`src/rtl/pwm_pkg.sv`:
```
// Shared constants and types for the PWM peripheral and the SPI register block
// that feeds it.
package pwm_pkg;

    localparam int          PWM_CNT_W       = 8;
    localparam logic [7:0]  PWM_FULL        = 8'hFF;
    localparam int          DEFAULT_CLK_DIV = 13;

    // Register map, shared with the SPI register block
    localparam logic [6:0]  ADDR_EN_OUT_7_0  = 7'h00;
    localparam logic [6:0]  ADDR_EN_OUT_15_8 = 7'h01;
    localparam logic [6:0]  ADDR_EN_PWM_7_0  = 7'h02;
    localparam logic [6:0]  ADDR_EN_PWM_15_8 = 7'h03;
    localparam logic [6:0]  ADDR_PWM_DUTY    = 7'h04;

    typedef logic [PWM_CNT_W-1:0] pwm_cnt_t;

    // Full scale is forced high so that 0xFF really means 100 %.
    function automatic logic pwm_level(input pwm_cnt_t cnt, input pwm_cnt_t duty);
        return (duty == PWM_FULL) || (cnt < duty);
    endfunction

endpackage

```
`src/rtl/pwm_prescaler.sv`:
```
// Clock-enable generator: tick is high one cycle in every CLK_DIV cycles.
module pwm_prescaler #(
    parameter int CLK_DIV = 13
) (
    input  logic clk,
    input  logic rst_n,
    output logic tick
);

    localparam int DIV_W = (CLK_DIV > 1) ? $clog2(CLK_DIV) : 1;
    localparam logic [DIV_W-1:0] DIV_LAST = DIV_W'(CLK_DIV - 1);

    generate
        if (CLK_DIV < 1) begin : g_bad_div
            $error("pwm_prescaler: CLK_DIV must be at least 1");
        end
    endgenerate

    logic [DIV_W-1:0] div_cnt_q, div_cnt_d;

    assign tick = (div_cnt_q == DIV_LAST);

    always_comb begin
        div_cnt_d = tick ? '0 : div_cnt_q + DIV_W'(1);
    end

    always_ff @(posedge clk or negedge rst_n) begin
        if (!rst_n) div_cnt_q <= '0;
        else        div_cnt_q <= div_cnt_d;
    end

endmodule

```
`src/rtl/pwm_peripheral.sv`:
```
// 16-output PWM block: one shared prescaled 8-bit waveform, per-pin off/on/PWM
// select, duty double-buffered to the period boundary.
module pwm_peripheral
    import pwm_pkg::*;
#(
    parameter int CLK_DIV = DEFAULT_CLK_DIV
) (
    input  logic        clk,
    input  logic        rst_n,
    input  logic [7:0]  en_reg_out_7_0,
    input  logic [7:0]  en_reg_out_15_8,
    input  logic [7:0]  en_reg_pwm_7_0,
    input  logic [7:0]  en_reg_pwm_15_8,
    input  logic [7:0]  pwm_duty_cycle,
    output logic [15:0] out,
    output logic        period_start
);

    localparam int NUM_OUT = 16;

    logic               tick;
    logic               wrap;
    logic               pwm_sig;
    pwm_cnt_t           pwm_cnt_q, pwm_cnt_d;
    pwm_cnt_t           duty_shadow_q, duty_shadow_d;
    logic               period_start_q, period_start_d;
    logic [NUM_OUT-1:0] out_q, out_d;
    logic [NUM_OUT-1:0] en_out, en_pwm;

    pwm_prescaler #(.CLK_DIV(CLK_DIV)) u_prescaler (
        .clk   (clk),
        .rst_n (rst_n),
        .tick  (tick)
    );

    assign en_out  = {en_reg_out_15_8, en_reg_out_7_0};
    assign en_pwm  = {en_reg_pwm_15_8, en_reg_pwm_7_0};
    assign wrap    = tick && (pwm_cnt_q == PWM_FULL);
    assign pwm_sig = pwm_level(pwm_cnt_q, duty_shadow_q);

    // Duty is sampled on the wrap edge itself, so a write landing on that
    // same edge already belongs to the new period.
    always_comb begin
        pwm_cnt_d      = tick ? pwm_cnt_q + 8'd1 : pwm_cnt_q;
        duty_shadow_d  = wrap ? pwm_duty_cycle : duty_shadow_q;
        period_start_d = wrap;
    end

    generate
        for (genvar i = 0; i < NUM_OUT; i++) begin : g_out
            assign out_d[i] = en_out[i] ? (en_pwm[i] ? pwm_sig : 1'b1) : 1'b0;
        end
    endgenerate

    always_ff @(posedge clk or negedge rst_n) begin
        if (!rst_n) begin
            pwm_cnt_q      <= '0;
            duty_shadow_q  <= '0;
            period_start_q <= 1'b0;
            out_q          <= '0;
        end else begin
            pwm_cnt_q      <= pwm_cnt_d;
            duty_shadow_q  <= duty_shadow_d;
            period_start_q <= period_start_d;
            out_q          <= out_d;
        end
    end

    assign out          = out_q;
    assign period_start = period_start_q;

endmodule

```
`config.mk`:
```
export PLATFORM = ihp-sg13g2
export DESIGN_NAME = pwm_peripheral
export DESIGN_NICKNAME = d
export VERILOG_FILES = /design/src/rtl/pwm_pkg.sv /design/src/rtl/pwm_prescaler.sv /design/src/rtl/pwm_peripheral.sv
export SDC_FILE = /design/constraint.sdc
export NUM_CORES = 1
export LEC_CHECK = 0
export BUFFER_PORTS_ARGS = -buffer_cell sg13g2_buf_4
export CAP_MARGIN = 5
export CORE_UTILIZATION = 45
export CTS_BUF_LIST = sg13g2_buf_16
export CTS_CLUSTER_SIZE = 5
export DETAILED_ROUTE_END_ITERATION = 8
export PLACE_DENSITY = 0.78
export SYNTH_ARGS = -nofsm -noshare
export SYNTH_HDL_FRONTEND = slang
export SYNTH_SLANG_ARGS = --single-unit
export TNS_END_PERCENT = 30
```
`constraint.sdc`:
```
create_clock -name clk -period 1 [get_ports clk]
set_input_delay 0.05 -clock clk [delete_from_list [all_inputs] [get_ports clk]]
set_output_delay 0.05 -clock clk [all_outputs]
set_load 0.01 [all_outputs]
```
==> impl_metrics.yaml, run 1 <==
place:
  portBuffers: 58
  placed_cells: 255
  gp_congestion: 0.545
  dp_hpwl_um: 4680
timing:
  finalSetupViolCount: 23
  hold_violations: 0
  layout_setup_ws_ns: -0.149
  drv_fanout: 0
  slew_viol_final: 0
  rsz0062_at_grt: "yes"
  period_needed_ns: 1.15
  worst_pin_slew_ns: 0.226
  slew_headroom_pct: 91.0
  fmax_mhz: 870
  fin_skew_ns: 0.00266
  finalCritPeriodShare_pct: 115
worst_hold_path:
  hp-class: "in -> reg"
  min_path_cells: 3
  hp-start: "en_reg_out_15_8[3]"
  min_to: "out[11]"
cells_and_area:
  drive_gt1_share_pct: 37.1
  multiInputGateArea_um2: 1130
  seqCellArea_um2: 1820
  stdcell_count: 275
  area_growth_pct: 55.4
  nFillCells: 273
  nets: 312
  num_antenna_cells: 0
global_route:
  grt_pass1_vias: 1561
  overflow: 0
  grt_max_degree: 9
  antenna_found_initial: 0
  grt_usage_pct: 6.42
  grt_pass1_wl_um: 9600
floorplanning:
  core_area_um2: 6480
  dieArea_um2: 13800
  initial_utilization_pct: 47.0
  rows: 21
  io_pins: 59
  die_w_um: 117
  n_tap_cell: 0
  die_h_um: 117
setup_path:
  arrival_ns: 1.17
  rr_endpoint: "out[0]"
  start_kind: "flip-flop"
  r2r_setup_slack_ns: -0.15
  worst_r2r_startpoint: "duty_shadow_q[6]"
  reg2regPathDepth: 8
  critPathCaptureType: "flip-flop"
  crit_type: "reg -> reg"
  critPathMaxFanout: 8
  worstPathRequired_ns: 1.02
cts:
  cts_hold_buffers: 0
  cts_tree: "built"
  cts_buffers: 9
  cts.sinks: 37
  clock_path_buffers: 2
  clk_pin_slew_ns: 0.02
  htreeDepth: 3
  cts-root-buf: "buf_16"
  clk_latency_ns: 0.16
status:
  outcome: "finished with violations"
  violations: "setup timing"
routing:
  drt_iter0_drc: 37
  vias_per_cell: 5.03
  via_count: 1383
  wl_per_cell_um: 22.6
  routed_wl_um: 6210
  first_pass_iters: 4
  ant_nets: 0
  drc: 0
logic_synthesis:
  synth_area_leaders: "dfrbpq_1 60%, nor2b_1 6.0%, a21oi_1 5.7%, mux2_1 4.8%, inv_1 4.1%"
  yosysWarnings: 1
  syn_nets: 207
  synth.top_cell.area_share_pct: 59.5
  ys_seq_elements: 37
  syn_inst: 165
  avgSynthCellArea_um2: 18.5
  synth_cell_type_count: 25
  synth_top_cell_by_area: "dfrbpq_1"
  synth_area_um2: 3050
  synth.yosys.seq_area_share_pct: 59.5
job:
  drv_cap: 0
power:
  totalPowerFinal_uw: 4050
  vdd_drop_max_mv: 5.64
  p_per_area_nw_per_um2: 856
  cellLeakagePower_uw: 0.157
## placed cells by master (no fill, tap or decap), drive strengths merged, types with 4 or more instances in the layout
cell type | Yosys | final
buf | 5 | 108
dfrbpq | 37 | 37
inv | 23 | 30
nor2b | 22 | 22
a21oi | 19 | 19
mux2 | 8 | 8
o21ai | 7 | 7
nand2 | 7 | 7
nand2b | 6 | 6
xnor2 | 5 | 5
nor2 | 5 | 5
xor2 | 4 | 4
nand4 | 4 | 4
nor3 | 4 | 4
## power by group
part	total [uW]	internal (uW)	switching [uW]
Combinational	195	130	65.1
Sequential	2020	2010	5.94
Clock	1840	1330	512
Total	4050	3470	583
## worst max-delay path by stage
stage | cells past startpoint | end | startpoint | slack, ns
floorplan | 5 | duty_shadow_q[3] | u_prescaler.div_cnt_q[3] | -0.04
global placement | 7 | out[13] | duty_shadow_q[7] | -0.07
detailed placement | 7 | out[3] | duty_shadow_q[7] | -0.11
CTS | 7 | out[4] | duty_shadow_q[7] | -0.1
global route | 7 | out[0] | duty_shadow_q[6] | -0.22
finish | 8 | out[0] | duty_shadow_q[6] | -0.15
## Yosys cell counts (all sizes together)
cell type / instances
xnor2: 5
buf: 5
and2: 1
nand4: 4
xor2: 4
nand3b: 1
a22oi: 1
dfrbpq: 37
nor3: 4
nand3: 1
nor4: 1
a21o: 2
nor2b: 22
mux2: 8
nor2: 5
or2: 1
inv: 23
nand2: 7
a21oi: 19
nand2b: 6
o21ai: 7
a221oi: 1
## state kept, by name, summed over array words and instances, names as in the netlist
register               count
duty_shadow_q              8
out                       16
pwm_cnt_q                  8
u_prescaler.div_cnt_q      4
period_start               1
## routing by layer
layer / vias up / track usage, % / wire length [um]
Metal1: 781 / - / -
Metal2: 590 / 15.4 / 3320
Metal3: 12 / 10.8 / 2820
Metal4: 0 / 0 / 60
Metal5: - / 0 / 0
## stage by stage
step | TNS [ns] | instance area (um^2) | setup WS (ns) | hold slack (ns) | utilization (%)
floorplan | -0.340 | 3050 | -0.0401 | 0.129 | -
global placement | -0.881 | 4170 | -0.0739 | 0.193 | 64.4
detailed placement | -1.38 | 4170 | -0.115 | 0.193 | 64.4
CTS | -1.43 | 4650 | -0.0966 | 0.0231 | 71.8
global route | -3.28 | 4740 | -0.219 | 0.0267 | 73.1
finish | -1.59 | 4740 | -0.149 | 0.0290 | 73.1
## cell families (layout without fill, tap and decap cells)
group                  count (synthesis)  after routing  synth area share, %
AND/OR/NAND/NOR                       53             53                 16.0
XOR/XNOR                               9              9                 4.29
AO/OA/AOI/OAI                         30             30                 9.41
multiplexers                           8              8                 4.76
buffers and inverters                 28            138                 6.08
flip-flops                            37             37                 59.5
## final cells by class
cell class                      count  share of cell area, %
Inverter                           23                   2.64
Multi-Input combinational cell    100                   23.9
Timing Repair Buffer               99                   25.7
Sequential cell                    37                   38.4
Clock buffer                        9                   8.62
Clock inverter                      7                  0.805
## repair_timing
item,in CTS,in global routing
setup buffers,3,1
pin swaps,14,12
setup endpoints to repair,24,28
resized for setup,4,17
## critical path, stage by stage (launching register included)
cell,delay (ns)
dfrbpq_2,0.19
buf_1,0.08
nor2b_2,0.12
nor2_1,0.05
a221oi_1,0.17
buf_2,0.16
buf_8,0.11
nor2b_1,0.04
a21oi_1,0.09
Power figures use the tool's default switching activity.
==> run 2: changes to the inputs <==
--- a/config.mk
+++ b/config.mk
@@ -5,13 +5,14 @@
 export SDC_FILE = /design/constraint.sdc
 export NUM_CORES = 1
 export LEC_CHECK = 0
+export ABC_AREA = 1
 export BUFFER_PORTS_ARGS = -buffer_cell sg13g2_buf_4
 export CAP_MARGIN = 5
 export CORE_UTILIZATION = 45
 export CTS_BUF_LIST = sg13g2_buf_16
 export CTS_CLUSTER_SIZE = 5
 export DETAILED_ROUTE_END_ITERATION = 8
-export PLACE_DENSITY = 0.78
+export PLACE_DENSITY = 0.79
 export SYNTH_ARGS = -nofsm -noshare
 export SYNTH_HDL_FRONTEND = slang
 export SYNTH_SLANG_ARGS = --single-unit
==> run 2 against run 1 <==
The flow still finishes with violations (setup timing). Power fell by 2.1%. Clock skew grew 0.0017 ns. Combinational power decreased by 6%. Utilization up 4.3 points. Worst hold slack better by 0.0023 ns. Synthesized area decreased by 5.8%. Count of clock-buffer cells in the layout unchanged. Clock power hardly changed. Setup slack improved by 0.057 ns. Sequential power fell by 3%. Critical path depth increased by 1. Cell count decreased by 2.2%. Critical path type unchanged.
==> impl_metrics.yaml, run 2 <==
floorplanning:
  dieArea_um2: 13200
  n_tap_cell: 0
  die_w_um: 115
  initial_utilization_pct: 47.9
  core_area_um2: 5990
  io_pins: 59
  die_h_um: 115
  rows: 20
status:
  outcome: "finished with violations"
  violations: "setup timing"
logic_synthesis:
  synth_area_leaders: "dfrbpq_1 63%, a21oi_1 6.3%, inv_1 5.3%, nand2_1 4.6%, nand2_2 3.0%"
  synth_area_um2: 2870
  synth.top_cell.area_share_pct: 63.1
  ys_seq_elements: 37
  yosys-top-cells-count: "37 x dfrbpq_1, 28 x inv_1, 20 x a21oi_1, 18 x nand2_1, 10 x nor2_1"
  yosysWarnings: 1
  avgSynthCellArea_um2: 18.2
  synth_cell_type_count: 20
  synth_most_common_cell: "dfrbpq_1"
  syn_nets: 200
  synth_top_cell_by_area: "dfrbpq_1"
  synth_flop_cell: "dfrbpq_1"
  syn_inst: 158
  synth.yosys.seq_area_share_pct: 63.1
routing:
  ant_nets: 0
  via_count: 1376
  drc: 0
  vias_per_cell: 5.12
  first_pass_iters: 4
  routed_wl_um: 6230
  wl_per_cell_um: 23.1
  drt_iter0_drc: 90
cells_and_area:
  postLayoutCoreUtil_pct: 77.4
  num_antenna_cells: 0
  drive_gt1_share_pct: 45.7
  final_common_cell: "buf_4"
  stdcell_count: 269
  largest_reg_flops: 16
  final_area_um2: 4630
  area_growth_pct: 61.4
  nets: 306
  final_cell_mix: "58 x buf_4, 33 x buf_1, 31 x inv_1"
setup_path:
  arrival_ns: 1.13
  crit_type: "reg -> reg"
  start_kind: "flip-flop"
  critPathMaxStageDelay_ns: 0.19
  path_delay_family: "simple AND/OR/NAND/NOR gates"
  critPathMaxFanout: 8
  crit_start: "duty_shadow_q[4]"
  worstPathRequired_ns: 1.04
  critPathBufInv: 2
  worst_r2r_startpoint: "duty_shadow_q[4]"
  worstPathCellList: "inv_2, nor3_1, nand2_1, nand2_1, a21oi_1, nand2_2, nand2_2, buf_8, a21oi_2"
  critPathCaptureType: "flip-flop"
  cp_slowest_cell: "dfrbpq_1"
global_route:
  overflow: 0
  antenna_found_initial: 0
  grt_max_degree: 9
  grt_pass1_wl_um: 9540
  grt_pass1_vias: 1434
  grt_usage_pct: 7.03
cts:
  clk_latency_ns: 0.16
  cts_buffers: 9
  clock_path_buffers: 2
  cts_hold_buffers: 0
  cts-root-buf: "buf_16"
  htreeDepth: 3
  cts_tree: "built"
  cts.sinks: 37
  clk_pin_slew_ns: 0.02
power:
  vdd_drop_max_mv: 8.87
  p_per_area_nw_per_um2: 857
  cellLeakagePower_uw: 0.136
timing:
  fin_skew_ns: 0.00441
  slew_headroom_pct: 90.3
  finalCritPeriodShare_pct: 109
  finalSetupViolCount: 26
  fmax_mhz: 916
  layout_setup_ws_ns: -0.0921
  period_needed_ns: 1.09
  slew_viol_final: 0
  rsz0062_at_grt: "yes"
  worst_pin_slew_ns: 0.244
  timing.setup.tns_ns: -1.86
  drv_fanout: 0
  hold_violations: 0
place:
  placed_cell_area_um2: 3930
  gp_congestion: 0.582
  placed_cells: 246
  portBuffers: 58
  dp_hpwl_um: 4510
job:
  drv_cap: 0
worst_hold_path:
  hp-start: "en_reg_pwm_7_0[3]"
  hp-class: "in -> reg"
run 2: cell count changes after synthesis, sizes merged, moves of 2 or more:
cell    change
buf         -3
mux2        -8
a21o        -2
nand2b      -4
nor3        -2
o21ai       +2
nor2b      -17
inv         +7
nand4       -4
nor2        +8
nand2      +19
run 2: layout make-up:
type	instances	area, um^2
Timing Repair Buffer	97	1220
Clock inverter	7	38.1
Inverter	30	181
Fill cell	230	1360
Sequential cell	37	1830
Clock buffer	9	408
Multi-Input combinational cell	89	956
run 2: path summary, 6_finish.rpt:
path                                    end  slack, ns  cells after the start
hold / removal                       out[3]       0.03                      2
setup / recovery                     out[0]      -0.09                      9
max in group asynchronous      pwm_cnt_q[3]       0.60                      2
min in group asynchronous  duty_shadow_q[7]       0.09                      1
setup reg to reg                     out[0]      -0.09                      9
hold reg to reg                pwm_cnt_q[4]       0.30                      1
run 2: repair_timing:
action / CTS / global route
setup buffers: 5 / 2
endpoints found under the setup margin: 23 / 29
resized for setup: 28 / 14
pin swaps: 8 / 6
run 2: through the flow:
stage	setup slack, ns	hold slack [ns]	total power, uW
after floorplan	-0.0901	0.125	1980
after global placement	-0.0793	0.193	2130
after detailed placement	-0.0932	0.194	2140
after CTS	-0.0236	0.0239	3980
after global routing	-0.186	0.0229	4070
final	-0.0921	0.0313	3970
run 2: layer usage:
| layer | global-route usage (%) | wire length, um | up-vias |
|---|---|---|---|
| Metal1 | - | - | 739 |
| Metal4 | 0.366 | 225 | 0 |
| Metal3 | 11.0 | 2720 | 32 |
| Metal5 | 0 | 0 | - |
| Metal2 | 17.6 | 3280 | 605 |
run 2: power breakdown:
part	switching [uW]	internal (uW)
Sequential	6.50	1950
Clock	505	1330
Combinational	67.2	116
Total	578	3390
run 2: cells by family (layout without fill, tap and decap cells):
group	after synthesis	count (layout)	synth area share, %
compound gates	31	31	9.92
simple gates	49	49	14.5
flops	37	37	63.1
buf+inv	32	143	7.84
xor+xnor	9	9	4.55
==> run 3: changes to the inputs <==
--- a/config.mk
+++ b/config.mk
@@ -13,6 +13,7 @@
 export CTS_CLUSTER_SIZE = 5
 export DETAILED_ROUTE_END_ITERATION = 8
 export PLACE_DENSITY = 0.79
+export SKIP_LAST_GASP = 1
 export SYNTH_ARGS = -nofsm -noshare
 export SYNTH_HDL_FRONTEND = slang
 export SYNTH_SLANG_ARGS = --single-unit
==> run 3 against run 2 <==
Largest power group unchanged. Sequential power hardly changed. Global-route usage hardly changed. Critical endpoint is now out[6]. Clock power hardly changed. The run still ends with setup timing unresolved.
==> impl_metrics.yaml, run 3 (synthesis results as in run 2) <==
timing:
  rsz0062_at_grt: "yes"
  finalCritPeriodShare_pct: 111
  period_needed_ns: 1.11
  slew_viol_final: 0
  slew_headroom_pct: 90.2
  hold_violations: 0
  drv_fanout: 0
  worst_pin_slew_ns: 0.245
  finalSetupViolCount: 26
  fin_skew_ns: 0.00383
  layout_setup_ws_ns: -0.110
  fmax_mhz: 901
cells_and_area:
  drive_gt1_share_pct: 43.1
  final_cell_mix: "58 x buf_4, 33 x buf_1, 32 x inv_1"
  final_common_cell: "buf_4"
  largest_reg_flops: 16
  stdcell_count: 269
  area_growth_pct: 60.2
  nets: 306
  num_antenna_cells: 0
global_route:
  overflow: 0
  grt_max_degree: 9
  grt_pass1_vias: 1436
  grt_usage_pct: 6.99
  grt_pass1_wl_um: 9480
  antenna_found_initial: 0
setup_path:
  path_delay_family: "simple AND/OR/NAND/NOR gates"
  start_kind: "flip-flop"
  arrival_ns: 1.15
  r2r_setup_slack_ns: -0.11
  reg2regPathDepth: 9
  critPathMaxStageDelay_ns: 0.19
  crit_type: "reg -> reg"
  critPathMaxFanout: 8
  critPathBufInv: 2
  rr_endpoint: "out[6]"
  cp_slowest_cell: "dfrbpq_1"
  critPathCaptureType: "flip-flop"
  worst_r2r_startpoint: "duty_shadow_q[4]"
  crit_start: "duty_shadow_q[4]"
  crit_end: "out[6]"
  worstPathCellList: "inv_2, nor3_1, nand2_1, nand2_1, a21oi_1, nand2_2, nand2_2, buf_8, a21oi_1"
  worstPathRequired_ns: 1.04
  cp_num_cells: 9
status:
  violations: "setup timing"
  outcome: "finished with violations"
power:
  vdd_drop_max_mv: 8.58
  cellLeakagePower_uw: 0.138
  p_per_area_nw_per_um2: 863
floorplanning:
  core_area_um2: 5990
  die_h_um: 115
  n_tap_cell: 0
  initial_utilization_pct: 47.9
  dieArea_um2: 13200
  io_pins: 59
  rows: 20
  die_w_um: 115
cts:
  clock_path_buffers: 2
  clk_pin_slew_ns: 0.02
  cts.sinks: 37
  cts-root-buf: "buf_16"
  cts_buffers: 9
  htreeDepth: 3
  clk_latency_ns: 0.16
  cts_tree: "built"
routing:
  first_pass_iters: 4
  routed_wl_um: 6330
  vias_per_cell: 5.11
  via_count: 1375
  drt_iter0_drc: 107
  drc: 0
  wl_per_cell_um: 23.5
  ant_nets: 0
place:
  dp_hpwl_um: 4510
  placed_cells: 246
  gp_congestion: 0.582
  dpl_worst_slack_ns: -0.0932
  portBuffers: 58
job:
  drv_cap: 0
worst_hold_path:
  hp-class: "in -> reg"
-- run 3: cell count changes in the layout (fill, tap and decap cells not counted) --
cell     delta
a21oi_1     +6
inv_2       -1
a21oi_2     -6
inv_1       +1
-- run 3: final cells by class --
cell class	instances	area [um^2]
Clock buffer	9	408
Clock inverter	7	38.1
Fill cell	233	1390
Sequential cell	37	1830
Inverter	30	180
Timing Repair Buffer	97	1220
Multi-Input combinational cell	89	924
-- run 3: per-stage QoR --
stage          hold WS, ns  power (uW)  TNS, ns  instance area [um^2]  utilization (%)
2_1_floorplan        0.125        1980   -0.443                  2870                -
3_3_place_gp         0.193        2130    -1.24                  3930             65.7
3_5_place_dp         0.194        2140    -1.57                  3930             65.7
4_1_cts             0.0213        3980   -0.233                  4500             75.1
5_1_grt             0.0232        4070    -4.26                  4600             76.8
6_report            0.0314        3970    -2.04                  4600             76.8
-- run 3: worst min path at each step --
stage               depth (start not counted)      to  slack [ns]               start
finish                                      3  out[9]        0.03  en_reg_out_15_8[1]
global route                                2  out[2]        0.02   en_reg_pwm_7_0[2]
CTS                                         3  out[9]        0.02  en_reg_out_15_8[1]
detailed placement                          3  out[9]        0.19  en_reg_out_15_8[1]
global placement                            3  out[4]        0.19   en_reg_out_7_0[4]
floorplan                                   1  out[0]        0.12   en_reg_pwm_7_0[0]
-- run 3: metal layers --
layer	track usage [%]	wire length [um]	part of all wire, %	vias up
Metal3	10.9	2740	43	36
Metal5	0	0	0	-
Metal4	0.440	217	3.4	0
Metal1	-	-	-	738
Metal2	17.4	3380	53	601
-- run 3: worst reg2reg max path, delay by kind of cell, from the launching register on --
family,cells,stage delay [ns]
AOI/OAI and AO/OA,2,0.16
buffers and inverters,2,0.17
DFF,1,0.19
and+or+nand+nor,5,0.47
-- run 3: report_power, final --
group          switching (uW)  internal, uW
Sequential               6.56          1950
Clock                     507          1330
Combinational            66.3           115
Total                     580          3390
-- run 3: repair_timing --
| item | CTS | global route |
|---|---|---|
| setup buffers | 5 | 2 |
| pin swaps | 8 | 5 |
| endpoints found under the setup margin | 23 | 29 |
| hold buffers | 0 | 0 |
| resized for setup | 20 | 15 |
